### config.mk
export PLATFORM = asap7
export DESIGN_NAME = exec_ctrl
export DESIGN_NICKNAME = d
export VERILOG_FILES = /design/src/rtl/cpu_pkg.sv /design/src/rtl/exec_decode.sv /design/src/rtl/exec_ctrl.sv
export SDC_FILE = /design/constraint.sdc
export NUM_CORES = 1
export LEC_CHECK = 0
export ABC_AREA = 1
export BUFFER_PORTS_ARGS = -buffer_cell BUFx2_ASAP7_75t_R
export CELL_PAD_IN_SITES_DETAIL_PLACEMENT = 1
export CELL_PAD_IN_SITES_GLOBAL_PLACEMENT = 1
export CORE_MARGIN = 1.5
export CORE_UTILIZATION = 40
export CORNER = BC
export DETAILED_ROUTE_END_ITERATION = 16
export PLACE_DENSITY_LB_ADDON = 0.12
export SKIP_CTS_REPAIR_TIMING = 1
export SKIP_LAST_GASP = 1
export SLEW_MARGIN = 5
export SYNTH_ARGS = -nofsm -noshare
export SYNTH_HDL_FRONTEND = slang
export SYNTH_SLANG_ARGS = --single-unit
### constraint.sdc
# times in ps, capacitances in fF
create_clock -name clk -period 230 [get_ports clk]
set_clock_uncertainty 20 [all_clocks]
set_input_delay 23 -clock clk [delete_from_list [all_inputs] [get_ports clk]]
set_output_delay 23 -clock clk [all_outputs]
set_load 5 [all_outputs]
### src/rtl/cpu_pkg.sv
// rtl/cpu_pkg.sv - shared encodings for the execute controller
//   Instruction opcodes, ALU opcodes, pc_sel encodings, FSM state encoding
//   and the decoded instruction class used between exec_decode and exec_ctrl.
package cpu_pkg;

    typedef enum logic [1:0] {
        ST_IDLE = 2'd0,
        ST_EXEC = 2'd1,
        ST_MEM  = 2'd2,
        ST_WB   = 2'd3
    } state_t;

    localparam logic [3:0] OP_NOP  = 4'b0000;
    localparam logic [3:0] OP_ST   = 4'b0011;
    localparam logic [3:0] OP_ADD  = 4'b0100;
    localparam logic [3:0] OP_INC  = 4'b0101;
    localparam logic [3:0] OP_NEG  = 4'b0110;
    localparam logic [3:0] OP_SUB  = 4'b0111;
    localparam logic [3:0] OP_J    = 4'b1000;
    localparam logic [3:0] OP_BRZ  = 4'b1001;
    localparam logic [3:0] OP_JM   = 4'b1010;
    localparam logic [3:0] OP_BRN  = 4'b1011;
    localparam logic [3:0] OP_LD   = 4'b1110;
    localparam logic [3:0] OP_SVPC = 4'b1111;

    localparam logic [2:0] ALU_ADD  = 3'b100;
    localparam logic [2:0] ALU_NEG  = 3'b010;
    localparam logic [2:0] ALU_SUB  = 3'b001;
    localparam logic [2:0] ALU_PASS = 3'b111;

    localparam logic [1:0] PC_SEL_INC = 2'd0;
    localparam logic [1:0] PC_SEL_RS  = 2'd1;
    localparam logic [1:0] PC_SEL_MEM = 2'd2;

    // Instruction classes: what the FSM needs to know about an opcode.
    typedef enum logic [3:0] {
        CL_NOP  = 4'd0,
        CL_J    = 4'd1,
        CL_BRZ  = 4'd2,
        CL_BRN  = 4'd3,
        CL_ALU  = 4'd4,
        CL_SVPC = 4'd5,
        CL_LD   = 4'd6,
        CL_ST   = 4'd7,
        CL_JM   = 4'd8
    } iclass_t;

    // Classes that complete (pc_we) in their EXEC cycle.
    function automatic logic ends_in_exec(iclass_t c);
        return (c == CL_NOP) || (c == CL_J) || (c == CL_BRZ) || (c == CL_BRN);
    endfunction

endpackage

### src/rtl/exec_decode.sv
// rtl/exec_decode.sv - combinational opcode decoder
//   op        : latched instruction opcode (OPW bits, OPW >= 4)
//   cls       : instruction class
//   alu_op    : ALU opcode for the EXEC cycle
//   a_sel     : ALU A source (1 = PC)
//   b_sel     : ALU B source (1 = immediate)
//   upd_flags : instruction loads flag_z/flag_n in EXEC
//   illegal   : opcode is undefined (executed as NOP)
module exec_decode
    import cpu_pkg::*;
#(
    parameter int OPW = 4
) (
    input  logic [OPW-1:0] op,
    output iclass_t        cls,
    output logic [2:0]     alu_op,
    output logic           a_sel,
    output logic           b_sel,
    output logic           upd_flags,
    output logic           illegal
);

    logic [3:0]     op4;
    logic [OPW-1:0] op_hi;

    assign op4   = op[3:0];
    // Any set bit above the 4-bit opcode field makes the opcode undefined.
    assign op_hi = op >> 4;

    always_comb begin
        cls       = CL_NOP;
        alu_op    = ALU_PASS;
        a_sel     = 1'b0;
        b_sel     = 1'b0;
        upd_flags = 1'b0;
        illegal   = 1'b0;
        if (op_hi != '0) begin
            illegal = 1'b1;
        end else begin
            case (op4)
                OP_NOP:  cls = CL_NOP;
                OP_ST:   cls = CL_ST;
                OP_ADD:  begin cls = CL_ALU; alu_op = ALU_ADD; upd_flags = 1'b1; end
                OP_INC:  begin cls = CL_ALU; alu_op = ALU_ADD; b_sel = 1'b1; upd_flags = 1'b1; end
                OP_NEG:  begin cls = CL_ALU; alu_op = ALU_NEG; upd_flags = 1'b1; end
                OP_SUB:  begin cls = CL_ALU; alu_op = ALU_SUB; upd_flags = 1'b1; end
                OP_J:    cls = CL_J;
                OP_BRZ:  cls = CL_BRZ;
                OP_JM:   cls = CL_JM;
                OP_BRN:  cls = CL_BRN;
                OP_LD:   cls = CL_LD;
                OP_SVPC: begin cls = CL_SVPC; alu_op = ALU_ADD; a_sel = 1'b1; b_sel = 1'b1; end
                default: illegal = 1'b1;
            endcase
        end
    end

endmodule

### src/rtl/exec_ctrl.sv
// rtl/exec_ctrl.sv - multi-cycle execute controller (IDLE/EXEC/MEM/WB)
//   clk, rst           : clock, synchronous active-high reset
//   instr_valid/op     : instruction offer from fetch; instr_ready in IDLE
//   alu_op/a_sel/b_sel : ALU controls, active in EXEC only
//   alu_z/alu_n        : ALU flags, registered on ADD/INC/NEG/SUB EXEC
//   mem_re/mem_we      : data-memory strobes (MEM)
//   reg_we/wb_sel      : register write-back (WB)
//   pc_we/pc_sel       : PC update on each instruction's final cycle
//   flag_z/flag_n      : registered flags
//   illegal            : one-cycle pulse in EXEC of an undefined opcode
module exec_ctrl
    import cpu_pkg::*;
#(
    parameter int OPW = 4
) (
    input  logic           clk,
    input  logic           rst,
    input  logic           instr_valid,
    input  logic [OPW-1:0] instr_op,
    output logic           instr_ready,
    output logic [2:0]     alu_op,
    output logic           alu_a_sel,
    output logic           alu_b_sel,
    input  logic           alu_z,
    input  logic           alu_n,
    output logic           mem_re,
    output logic           mem_we,
    output logic           reg_we,
    output logic           wb_sel,
    output logic           pc_we,
    output logic [1:0]     pc_sel,
    output logic           flag_z,
    output logic           flag_n,
    output logic           illegal
);

    state_t         state, state_nxt;
    logic [OPW-1:0] op_q;

    iclass_t        dec_cls;
    logic [2:0]     dec_alu_op;
    logic           dec_a_sel;
    logic           dec_b_sel;
    logic           dec_upd_flags;
    logic           dec_illegal;

    exec_decode #(.OPW(OPW)) u_decode (
        .op        (op_q),
        .cls       (dec_cls),
        .alu_op    (dec_alu_op),
        .a_sel     (dec_a_sel),
        .b_sel     (dec_b_sel),
        .upd_flags (dec_upd_flags),
        .illegal   (dec_illegal)
    );

    // State register
    always_ff @(posedge clk) begin
        if (rst) begin
            state <= ST_IDLE;
        end else begin
            state <= state_nxt;
        end
    end

    // Latched opcode and flags. Flags only change on an arithmetic EXEC
    // cycle, so a branch in EXEC always sees the flags from before it.
    always_ff @(posedge clk) begin
        if (rst) begin
            op_q   <= '0;
            flag_z <= 1'b0;
            flag_n <= 1'b0;
        end else begin
            if (state == ST_IDLE && instr_valid) begin
                op_q <= instr_op;
            end
            if (state == ST_EXEC && dec_upd_flags) begin
                flag_z <= alu_z;
                flag_n <= alu_n;
            end
        end
    end

    // Next-state logic
    always_comb begin
        state_nxt = state;
        case (state)
            ST_IDLE: if (instr_valid) state_nxt = ST_EXEC;
            ST_EXEC: begin
                case (dec_cls)
                    CL_ALU, CL_SVPC:    state_nxt = ST_WB;
                    CL_LD, CL_ST, CL_JM: state_nxt = ST_MEM;
                    default:            state_nxt = ST_IDLE;
                endcase
            end
            ST_MEM:  state_nxt = (dec_cls == CL_LD) ? ST_WB : ST_IDLE;
            ST_WB:   state_nxt = ST_IDLE;
            default: state_nxt = ST_IDLE;
        endcase
    end

    // Outputs. Gated by rst so an in-flight instruction emits nothing
    // during the reset cycle itself, not just after the state clears.
    always_comb begin
        instr_ready = 1'b0;
        alu_op      = ALU_PASS;
        alu_a_sel   = 1'b0;
        alu_b_sel   = 1'b0;
        mem_re      = 1'b0;
        mem_we      = 1'b0;
        reg_we      = 1'b0;
        wb_sel      = 1'b0;
        pc_we       = 1'b0;
        pc_sel      = PC_SEL_INC;
        illegal     = 1'b0;
        if (!rst) begin
            case (state)
                ST_IDLE: instr_ready = 1'b1;
                ST_EXEC: begin
                    alu_op    = dec_alu_op;
                    alu_a_sel = dec_a_sel;
                    alu_b_sel = dec_b_sel;
                    illegal   = dec_illegal;
                    if (ends_in_exec(dec_cls)) begin
                        pc_we = 1'b1;
                        case (dec_cls)
                            CL_J:    pc_sel = PC_SEL_RS;
                            CL_BRZ:  pc_sel = flag_z ? PC_SEL_RS : PC_SEL_INC;
                            CL_BRN:  pc_sel = flag_n ? PC_SEL_RS : PC_SEL_INC;
                            default: pc_sel = PC_SEL_INC;
                        endcase
                    end
                end
                ST_MEM: begin
                    case (dec_cls)
                        CL_LD: mem_re = 1'b1;
                        CL_JM: begin
                            mem_re = 1'b1;
                            pc_we  = 1'b1;
                            pc_sel = PC_SEL_MEM;
                        end
                        default: begin
                            mem_we = 1'b1;
                            pc_we  = 1'b1;
                        end
                    endcase
                end
                ST_WB: begin
                    reg_we = 1'b1;
                    wb_sel = (dec_cls == CL_LD);
                    pc_we  = 1'b1;
                end
                default: ;
            endcase
        end
    end

endmodule

Word-level counts from Yosys, hierarchy flattened

Index checks and enable logic that the tools add are counted.

Shift-type cells: 0
Reduce and logical (&&, ||, !) cells: 15
Add/sub/neg operators: 0
Equal/unequal tests: 23
Magnitude comparators: 0
Multipliers: 0
Muxes and demuxes: 41
Div/mod/pow operators: 0
Bitwise operators: 0

Operators with widths:

| kind                                                            | count |
|---|---|
| 4-bit by 3-bit == test with 1-bit output, second input constant | 8 |
| 4-bit one-hot mux with 8 select lines                           | 1 |
| 4-bit == test, second input constant                            | 7 |
| 1-bit 2-to-1 mux                                                | 28 |
| 4-bit by 2-bit == test with 1-bit output, second input constant | 3 |
| 12-bit OR reduction                                             | 1 |
| 3-bit one-hot mux with 3 select lines                           | 1 |
| 4-bit zero test                                                 | 2 |
| 2-bit 2-to-1 mux                                                | 4 |
| 2-bit one-hot mux with 2 select lines                           | 2 |
| 2-bit one-hot mux with 4 select lines                           | 1 |
| 3-bit 2-to-1 mux                                                | 2 |
| 1-bit one-hot mux with 3 select lines                           | 2 |
| 2-bit OR reduction                                              | 3 |
| 3-bit OR reduction                                              | 2 |
| 2-bit == test, second input constant                            | 2 |
| 4-bit by 1-bit == test with 1-bit output, second input constant | 1 |
| 4-bit OR reduction                                              | 1 |
| 1-bit logical OR                                                | 3 |
| 2-bit by 1-bit == test with 1-bit output, second input constant | 1 |
| 1-bit logical AND                                               | 2 |
| 2-bit zero test                                                 | 1 |
| 2-bit != test, second input constant                            | 1 |

Memory bits (writable): 0
Bits in latches: 0
Bits in read-only memories: 0
Memories kept: 0
Bits in registers: 8
Logic and storage cells: 83

Longest topological paths before layout

Gate-level depths: netlist of run 1.

Depth after elaboration: 10
Mapped depth: 6
Depth with buffers taken out: 6

Hierarchy

A second synthesis of run 1 with hierarchy kept.

Cells, all modules: 131
Area total of the unflattened synthesis: 14.361 um2

Modules (own cells, without submodules):

| module      | sequential area each (um2) | times used | cells an instance | area each (um2) |
|---|---|---|---|---|
| exec_ctrl   | 2.333                      | 1          | 92                | 10.133 |
| exec_decode | 0.000                      | 1          | 39                | 4.228 |

Worst setup path before layout of run 1

OpenSTA, ideal clock, no wires.

Path kind: register to output
Start point: register state[0]
End point: output alu_op[0]
Path slack: 51.0 ps
Data required time: 187.0 ps
Cell stages (with the launch flop): 7
Arrival: 136.0 ps
Path through: DFFHQNx1 -> INVx4 -> NAND2x2 -> NOR2x2 -> NAND2x2 -> INVx3 -> NAND2x2

Longest elaborated chain between the ends: 3

RTL lines:

| element                                  | line             | text |
|---|---|---|
| start: declaration                       | exec_ctrl.sv:37  | `state_t state, state_nxt;` |
| start signal: assignment                 | exec_ctrl.sv:62  | `state <= state_nxt;` |
| 2-bit by 1-bit == test with 1-bit output | exec_ctrl.sv:117 | `case (state)` |
| 3-bit 2-to-1 mux                         | exec_ctrl.sv:117 |  |
| 3-bit 2-to-1 mux                         | exec_ctrl.sv:116 | `if (!rst) begin` |
| end: declaration                         | exec_ctrl.sv:21  | `output logic [2:0] alu_op,` |

Every way passes these cells.

Worst setup path in the final report of run 1

Start point: register op_q[2]
End point: output wb_sel

Longest elaborated chain between the ends: 6
Elaborated cells on any way between the ends: 16

RTL lines:

| element                                    | line              | text |
|---|---|---|
| start: declaration                         | exec_ctrl.sv:38   | `logic [OPW-1:0] op_q;` |
| start signal: assignment                   | exec_ctrl.sv:75   | `op_q <= instr_op;` |
| 4-bit by 3-bit == test with 1-bit output   | exec_decode.sv:40 | `case (op4)` |
| 4-bit OR reduction (no line)               | --                |  |
| 4-bit one-hot mux with 8 select lines *    | exec_decode.sv:40 |  |
| 4-bit by 3-bit == test with 1-bit output * | exec_ctrl.sv:150  | `wb_sel = (dec_cls == CL_LD);` |
| 1-bit 2-to-1 mux *                         | exec_ctrl.sv:117  |  |
| 1-bit 2-to-1 mux *                         | exec_ctrl.sv:116  |  |
| end: declaration                           | exec_ctrl.sv:29   | `output logic wb_sel,` |

Mark *: on every way between the ends. The rest lies on a longest branch, timed or not.

==> results of run 1 <==
==> logic make-up after synthesis <==
logic type / Yosys count
buffers and inverters: 19
flip-flops: 8
AO/OA/AOI/OAI: 22
XOR/XNOR: 1
AND/OR/NAND/NOR: 46
==> flip-flops by register name, indices dropped and copies added (netlist names) <==
register  flops
op_q          4
state         2
flag_n        1
flag_z        1
==> power breakdown <==
part / switching (uW) / internal, uW
clock: 19.9 / 17.5
combinational: 39.3 / 25.5
sequential: 9.49 / 58.5
total: 68.7 / 102
==> worst register-to-register path: cells and delay by family (launching register included) <==
family                 cells  stage delay (ps)
and+or+nand+nor            3               45
DFF                        1               46
buffers and inverters      3               47
AOI/OAI and AO/OA          1               11
==> layer usage <==
metal / wire length [um] / GRT usage, % / vias to the layer above
M4: 17 / 2.04 / 16
M5: 17 / 1.83 / 0
M3: 101 / 7.97 / 38
M1: - / - / 369
M6: 0 / 0 / 0
M7: 0 / 0 / -
M2: 99 / 9.00 / 420
==> area by class of cell <==
class / count / area (um2) / share of cell area, %
sequential: 8 / 2.38 / 16.4
inverter: 15 / 0.846 / 5.85
multi-input combinational: 69 / 7.42 / 51.3
timing repair buffer: 34 / 2.49 / 17.2
clock buffer: 3 / 0.219 / 1.51
tap: 38 / 1.11 / 7.66
==> path summary, 6_finish.rpt <==
path | from | endpoint | slack [ps] | cells after the start
setup / recovery | op_q[2]$_SDFFE_PP0P_ | wb_sel | 7 | 5
hold / removal | alu_n | flag_n$_SDFFE_PP0P_ | 0.8 | 3
setup reg to reg | state[0]$_SDFFE_PP0P_ | op_q[1]$_SDFFE_PP0P_ | 55 | 7
hold reg to reg | op_q[0]$_SDFFE_PP0P_ | op_q[0]$_SDFFE_PP0P_ | 32 | 1
==> cells in the mapped netlist, types with 2 or more instances <==
cell,n
OA21x2,7
BUFx6f,3
AOI211x1,3
AND2x2,6
AND3x1,5
INVx1,8
OAI21x1,7
DFFHQNx1,8
NOR2x1,13
INVx3,4
NAND2x1,10
NAND2x2,6
INVx2,2
NOR2x2,3
AOI21x1,4
==> through the flow <==
stage / worst slack, ps / TNS (ps) / power (uW) / instances / util (%)
floorplan: 51.0 / 0 / 124 / 96 / -
global placement: 36.9 / 0 / 130 / 155 / 50.4
detailed placement: 34.7 / 0 / 130 / 155 / 50.4
CTS: 2.50 / 0 / 166 / 158 / 51.2
global route: -0.345 / -0.345 / 176 / 167 / 53.8
finish: 7.23 / 0 / 170 / 167 / 53.8
==> results.txt, run 1 <==
Wire per inst: 1.41 um
Gpl congestion: 0.488
CTS Buffer Depth: 2
Post-synth top area share: 20.9%
Sequential cell area fraction in the yosys report: 20.9%
Syn. warnings: 1
Clock transition at path regs: 13 ps
Iter 0 DRT Violations: 5
Clk sinks: 8
All-Layer GR Usage: 4.26%
Maximum clock rate: 4490 MHz
Complex-gate fraction of the synthesized area: 23.4%
Crit-path max cell delay: 60 ps
# diodes: 0
DP HPWL: 197 um
Grt total ovfl: 0
Via count: 843
Area grow syn2layout: 29.7%
I/O Buffers: 24
Crit. End Element: output port
Share of layout cells above drive strength 1: 55.0%
Syn avg cell area: 0.116 um2
Top delay family on crit path: flip-flops
Die Width: 8.28 um
Die Area: 68.6 um2
CTS H-tree lvls: 1
DRC: 0
Critical Path RT: 187 ps
Die Span Y: 8.28 um
Maximum vdd drop: 0.00367 V
Synth area leaders: DFFHQNx1, NOR2x1, NAND2x1
# rows: 19
Finish-stage setup viols: 0
Final hold vios: 0
IO Pins: 25
Post-route minimum period: 223 ps
Syn Inst Count: 96
Remaining antenna violation count: 0
Largest family of logic cells by synthesized area: simple AND/OR/NAND/NOR gates
Status: finished clean
Primary flip-flop cell chosen by synthesis mapping: DFFHQNx1
Worst path arrival time: 180 ps
Critical path cell sequence: NOR2x1 -> NAND2x1 -> INVx1 -> AND2x2 -> BUFx2
Crit start category: register
Mapped cell area: 11.2 um2
Simple-gate area share of the yosys netlist: 41.7%
Worst slew margin: 80.2%
Synth area leader: DFFHQNx1
Commonest non-fill, non-tap cell in the layout: BUFx2
Worst Path Buf+Inv: 2
Min Hold Slack: 0.826 ps
Starting Density: 41.5%
Synth cell types: 22
Xor-xnor portion of the synthesized cell area: 1.44%
Core area: 26.9 um2
Placed instance area: 13.5 um2
Fin. max-slew vios: 0
Worst Max-Slew Pin Slew: 63.5 ps
CTS buffer count: 3
Finished Cell Area: 14.5 um2
Final #Nets: 140
Vias in the first global route: 886
Filler cells: 225
Yosys reg bits: 8
Max_cap viols: 0
WS Path Type: reg -> out
First-pass GRT wire length: 377 um
Synthesized Nets: 105
CTS tree: done
Via/cell ratio: 5.05
Pwr Density: 11800 nW/um2
Clock latency on the worst-skew pair: 29 ps
Peak fanout along the critical path: 6
Area share of fa/ha/maj cells after synthesis: 0%
Root Driver: BUFx2
Commonest non-fill, non-tap cells in the layout: BUFx2, NOR2x1, NAND2x1, INVx1
FFs w/ async S/R, synth: 0%
Leakage: 0.00910 uW
CP max stage cell: DFFHQNx1
HP Class: in -> reg
Drt total wl: 235 um
Largest net degree at the start of global routing: 9
Total iterations of the first detailed-routing run: 2
Final Cycle Share: 96.9%
No activity file was read; power rests on OpenSTA's default activity.
==> run 2: changes to the inputs <==
CORE_UTILIZATION = 35   (was 40)
clock period = 180 ps   (was 230 ps; I/O delays follow)
==> run 2 against run 1 <==
  * The run now ends with hold timing, setup timing unresolved
  * Register-to-register slack lost 48 ps
  * Clock power grew 22%
  * Critical path depth is 1 higher
  * Critical path type unchanged
  * Critical endpoint is now pc_sel[0]
==> results.txt, run 2 (same netlist as run 1, synthesis figures left out) <==
Root Driver: BUFx2
Crit-path max cell delay: 56 ps
Remaining antenna violation count: 0
Final #Nets: 173
Wire per inst: 1.39 um
Reg2reg setup slack: 7 ps
Clock transition at path regs: 12 ps
Final Cycle Share: 112%
Final WS setup: -21.2 ps
TNS Setup: -231 ps
All-Layer GR Usage: 4.23%
Crit start category: register
Largest net degree at the start of global routing: 9
Total power: 263 uW
Die Area: 74.7 um2
Multi-input gate area: 7.99 um2
Top flop regs: op_q (4), state (2)
Maximum clock rate: 4970 MHz
Min Hold Slack: -0.692 ps
Post-route minimum period: 201 ps
Vias in the first global route: 868
Via count: 1020
Worst path arrival time: 163 ps
Die Span Y: 8.65 um
Critical path cell sequence: BUFx6f -> NOR2x2 -> NAND2x1 -> AO21x1 -> NOR2x1 -> BUFx3
Worst r2r src: state[0]$_SDFFE_PP0P_
Final hold vios: 1
DRC: 0
Status: complete, but fails checks
CTS Buffer Depth: 2
Commonest non-fill, non-tap cells in the layout: BUFx3, BUFx2, NAND2x2, NOR2x1
Area grow syn2layout: 67.4%
Die Width: 8.65 um
Dpl ws: -1.12 ps
Worst Max-Slew Pin Slew: 36.4 ps
HP Class: in -> reg
Finished Cell Area: 18.7 um2
CTS H-tree lvls: 1
CTS buffer count: 3
Register area: 2.41 um2
Gpl congestion: 0.466
I/O Buffers: 24
Via/cell ratio: 5.05
RR Endpoint: op_q[3]$_SDFFE_PP0P_
First-pass GRT wire length: 416 um
Commonest non-fill, non-tap cell in the layout: BUFx3
Worst slew margin: 88.6%
Maximum vdd drop: 0.00637 V
Hold Crit Start: instr_op[3]
Peak fanout along the critical path: 7
# diodes: 0
Clock latency on the worst-skew pair: 28 ps
Crit. End Element: output port
CP max stage cell: DFFHQNx2
Failing checks: hold timing, setup timing
Most flops, register: op_q
Drt total wl: 281 um
IO Pins: 25
WHS Endpoint: op_q[3]$_SDFFE_PP0P_
WS Path Type: reg -> out
Placed instance area: 15.1 um2
CTS tree: done
Leakage: 0.0141 uW
Worst R2R Path Depth: 7
Grt total ovfl: 0
Largest register FFs: 4
Core area: 30.3 um2
Finish-stage setup viols: 13
Filler cells: 260
Total iterations of the first detailed-routing run: 2
Iter 0 DRT Violations: 1
Max_cap viols: 0
# rows: 20
DP HPWL: 222 um
Share of layout cells above drive strength 1: 71.6%
RSZ-0062 raised after global routing: true
Critical Path RT: 142 ps
Hold depth: 4
Fin. max-slew vios: 0
Starting Density: 36.8%
Clk sinks: 8
Pwr Density: 14100 nW/um2
[run 2: final cells by class]
type / instances / area share [%]
Tap cell: 40 / 6.25
Multi-Input combinational cell: 69 / 42.8
Sequential cell: 8 / 12.9
Timing Repair Buffer: 67 / 32.1
Inverter: 15 / 4.84
Clock buffer: 3 / 1.17
[run 2: worst max path at each step]
stage	slack, ps	end	startpoint	cells after the start
final	-21	pc_sel[0]	op_q[3]$_SDFFE_PP0P_	6
after global routing	-26	pc_we	op_q[0]$_SDFFE_PP0P_	6
after CTS	-33	pc_sel[0]	op_q[1]$_SDFFE_PP0P_	6
after detailed placement	-1	pc_sel[0]	op_q[1]$_SDFFE_PP0P_	6
after global placement	-1	pc_sel[0]	op_q[1]$_SDFFE_PP0P_	6
after floorplan	6	alu_op[0]	state[0]$_SDFFE_PP0P_	6
[run 2: stage by stage]
step           std cells  utilization [%]
6_report             202             61.6
5_1_grt              202             61.6
4_1_cts              177             50.5
3_5_place_dp         174             49.8
3_3_place_gp         174             49.8
2_1_floorplan         96                -
[run 2: per-layer routing]
layer | wire length, um | track usage [%] | up-vias
M1 | - | - | 435
M2 | 113 | 9.28 | 533
M3 | 146 | 8.16 | 37
M4 | 14 | 1.56 | 15
M5 | 7 | 1.58 | 0
M6 | 0 | 0 | 0
M7 | 0 | 0 | -
[run 2: power breakdown]
group	internal, uW	total (uW)	switching [uW]
clock	22.4	45.6	23.3
sequential	75.3	85.5	10.2
combinational	65.7	132	65.9
[run 2: worst max-delay path, delay by kind of cell (launching register included)]
| family | cells | cell delay (ps) |
|---|---|---|
| AND/OR/NAND/NOR | 3 | 25 |
| AO/OA/AOI/OAI | 1 | 17 |
| flip-flops | 1 | 56 |
| buffers and inverters | 2 | 36 |
==> run 3: changes to the inputs <==
CORE_UTILIZATION = 39   (was 35)
clock period = 210 ps   (was 180 ps; I/O delays follow)
==> run 3 against run 2 <==
  * The run now ends clean
  * Critical endpoint is now illegal
  * Combinational power fell by 28%
  * Die area shrank 6.8%
  * Register-to-register slack better by 16 ps
  * Global-route usage about the same
  * Sequential power shrank 14%
  * Final area decreased by 11%
  * Count of clock-buffer cells in the layout unchanged
  * Worst hold slack gained 1.7 ps
==> results.txt, run 3 (same netlist as run 1, synthesis figures left out) <==
Share of layout cells above drive strength 1: 66.4%
HP Class: in -> reg
Core area: 27.1 um2
Final Util: 61.3%
Final hold vios: 0
Grt total ovfl: 0
Final #Nets: 160
Area grow syn2layout: 49.1%
Via/cell ratio: 4.96
Remaining antenna violation count: 0
Commonest non-fill, non-tap cells in the layout: BUFx2, BUFx3, NOR2x1, NAND2x1, NAND2x2
CTS tree: done
WS Path Type: reg -> out
Crit. End Element: output port
Drt total wl: 262 um
Crit start category: register
All-Layer GR Usage: 4.20%
Critical Path RT: 169 ps
Maximum vdd drop: 0.00500 V
Worst setup path endpoint: illegal
I/O Buffers: 24
Vias in the first global route: 833
Top sig layer: M5
Final Cycle Share: 99.4%
Crit-path max cell delay: 51 ps
Top flop regs: op_q (4), state (2)
Clock transition at path regs: 12 ps
Gpl congestion: 0.477
Fin. max-slew vios: 0
Top delay family on crit path: flip-flops
Min Hold Slack: 1.00 ps
Wire per inst: 1.40 um
Largest net degree at the start of global routing: 9
Hold Crit Start: instr_op[0]
CTS Buffer Depth: 2
Clock latency on the worst-skew pair: 28 ps
Die Span Y: 8.35 um
RR Endpoint: op_q[1]$_SDFFE_PP0P_
Worst Max-Slew Pin Slew: 38.8 ps
Critical path cell sequence: BUFx3 -> NAND2x1 -> XOR2x2 -> AND3x1 -> BUFx3
Total iterations of the first detailed-routing run: 2
Most Frequent Cell on Critical Path: BUFx3
CTS H-tree lvls: 1
Placed instance area: 13.6 um2
Root Driver: BUFx2
Worst r2r src: state[1]$_SDFFE_PP0P_
Post-route minimum period: 209 ps
Pwr Density: 12500 nW/um2
Filler cells: 225
Leakage: 0.0118 uW
Clk sinks: 8
Iter 0 DRT Violations: 3
Final WS setup: 1.35 ps
Largest register FFs: 4
Maximum clock rate: 4790 MHz
Dpl ws: 17.9 ps
Worst Path Buf+Inv: 2
DP HPWL: 199 um
RSZ-0062 raised after global routing: true
Die Area: 69.7 um2
Starting Density: 41.1%
Worst slew margin: 87.9%
Via count: 928
DRC: 0
Commonest non-fill, non-tap cell in the layout: BUFx2
Reg2reg setup slack: 23 ps
Worst R2R Path Depth: 8
Most flops, register: op_q
# rows: 19
M3 wire length: 130 um
Crit. path cell count: 5
Worst setup startpoint: op_q[0]$_SDFFE_PP0P_
# diodes: 0
Finished Cell Area: 16.6 um2
First-pass GRT wire length: 370 um
CTS buffer count: 3
Max_cap viols: 0
WL M2: 98 um
Finish-stage setup viols: 0
DR WL M4: 23 um
IO Pins: 25
Die Width: 8.35 um
Status: finished clean
CP max stage cell: DFFHQNx2
Worst path arrival time: 168 ps
Peak fanout along the critical path: 4
==> run 3: changes by cell type in the layout (fill, tap and decap cells not counted) <==
cell	before	now
AND2x4	1	0
NOR2x2	6	4
INVx2	4	5
AND2x2	5	6
INVx3	5	4
NAND2x1	6	8
BUFx2	24	30
AND3x4	1	0
BUFx3	38	25
AND3x2	0	1
NOR2x1	10	12
BUFx6f	7	1
NAND2x2	10	8
==> run 3: layer usage <==
| metal | vias to the layer above | global-route usage [%] |
|---|---|---|
| M1 | 409 | - |
| M6 | 0 | 0 |
| M7 | - | 0 |
| M5 | 0 | 1.76 |
| M3 | 37 | 8.24 |
| M4 | 16 | 2.50 |
| M2 | 466 | 8.07 |
==> run 3: worst min-delay path by stage <==
| stage | end | cells past startpoint |
|---|---|---|
| after detailed placement | op_q[0]$_SDFFE_PP0P_ | 3 |
| final | op_q[0]$_SDFFE_PP0P_ | 4 |
| after floorplan | op_q[0]$_SDFFE_PP0P_ | 2 |
| after CTS | op_q[0]$_SDFFE_PP0P_ | 3 |
| after global routing | op_q[0]$_SDFFE_PP0P_ | 4 |
| after global placement | op_q[0]$_SDFFE_PP0P_ | 3 |
==> run 3: stage by stage <==
step | setup TNS [ps] | total power, uW | cells
6_report | 0 | 208 | 187
5_1_grt | -14.9 | 214 | 187
4_1_cts | -95.4 | 181 | 159
3_5_place_dp | 0 | 143 | 156
3_3_place_gp | 0 | 143 | 156
2_1_floorplan | 0 | 135 | 96
==> run 3: final cells by class <==
class | count | area [um2] | area share, %
multi-input combinational | 69 | 7.60 | 45.7
timing repair buffer | 54 | 4.42 | 26.6
sequential | 8 | 2.41 | 14.5
tap | 38 | 1.11 | 6.66
inverter | 15 | 0.889 | 5.35
clock buffer | 3 | 0.219 | 1.31
==> run 3: report_power, final <==
| group | switching (uW) | internal, uW | total (uW) |
|---|---|---|---|
| Clock | 20.1 | 19.2 | 39.3 |
| Sequential | 9.01 | 64.6 | 73.6 |
| Combinational | 50.3 | 44.4 | 94.7 |
| Total | 79.4 | 128 | 208 |
==> run 3: worst reg2reg max path, stage by stage (launching register included) <==
cell	delay, ps
DFFHQNx2	55
BUFx6f	20
NAND2x2	7
BUFx3	16
INVx3	6
NAND2x2	18
NOR2x1	13
AOI211x1	11
BUFx2	16
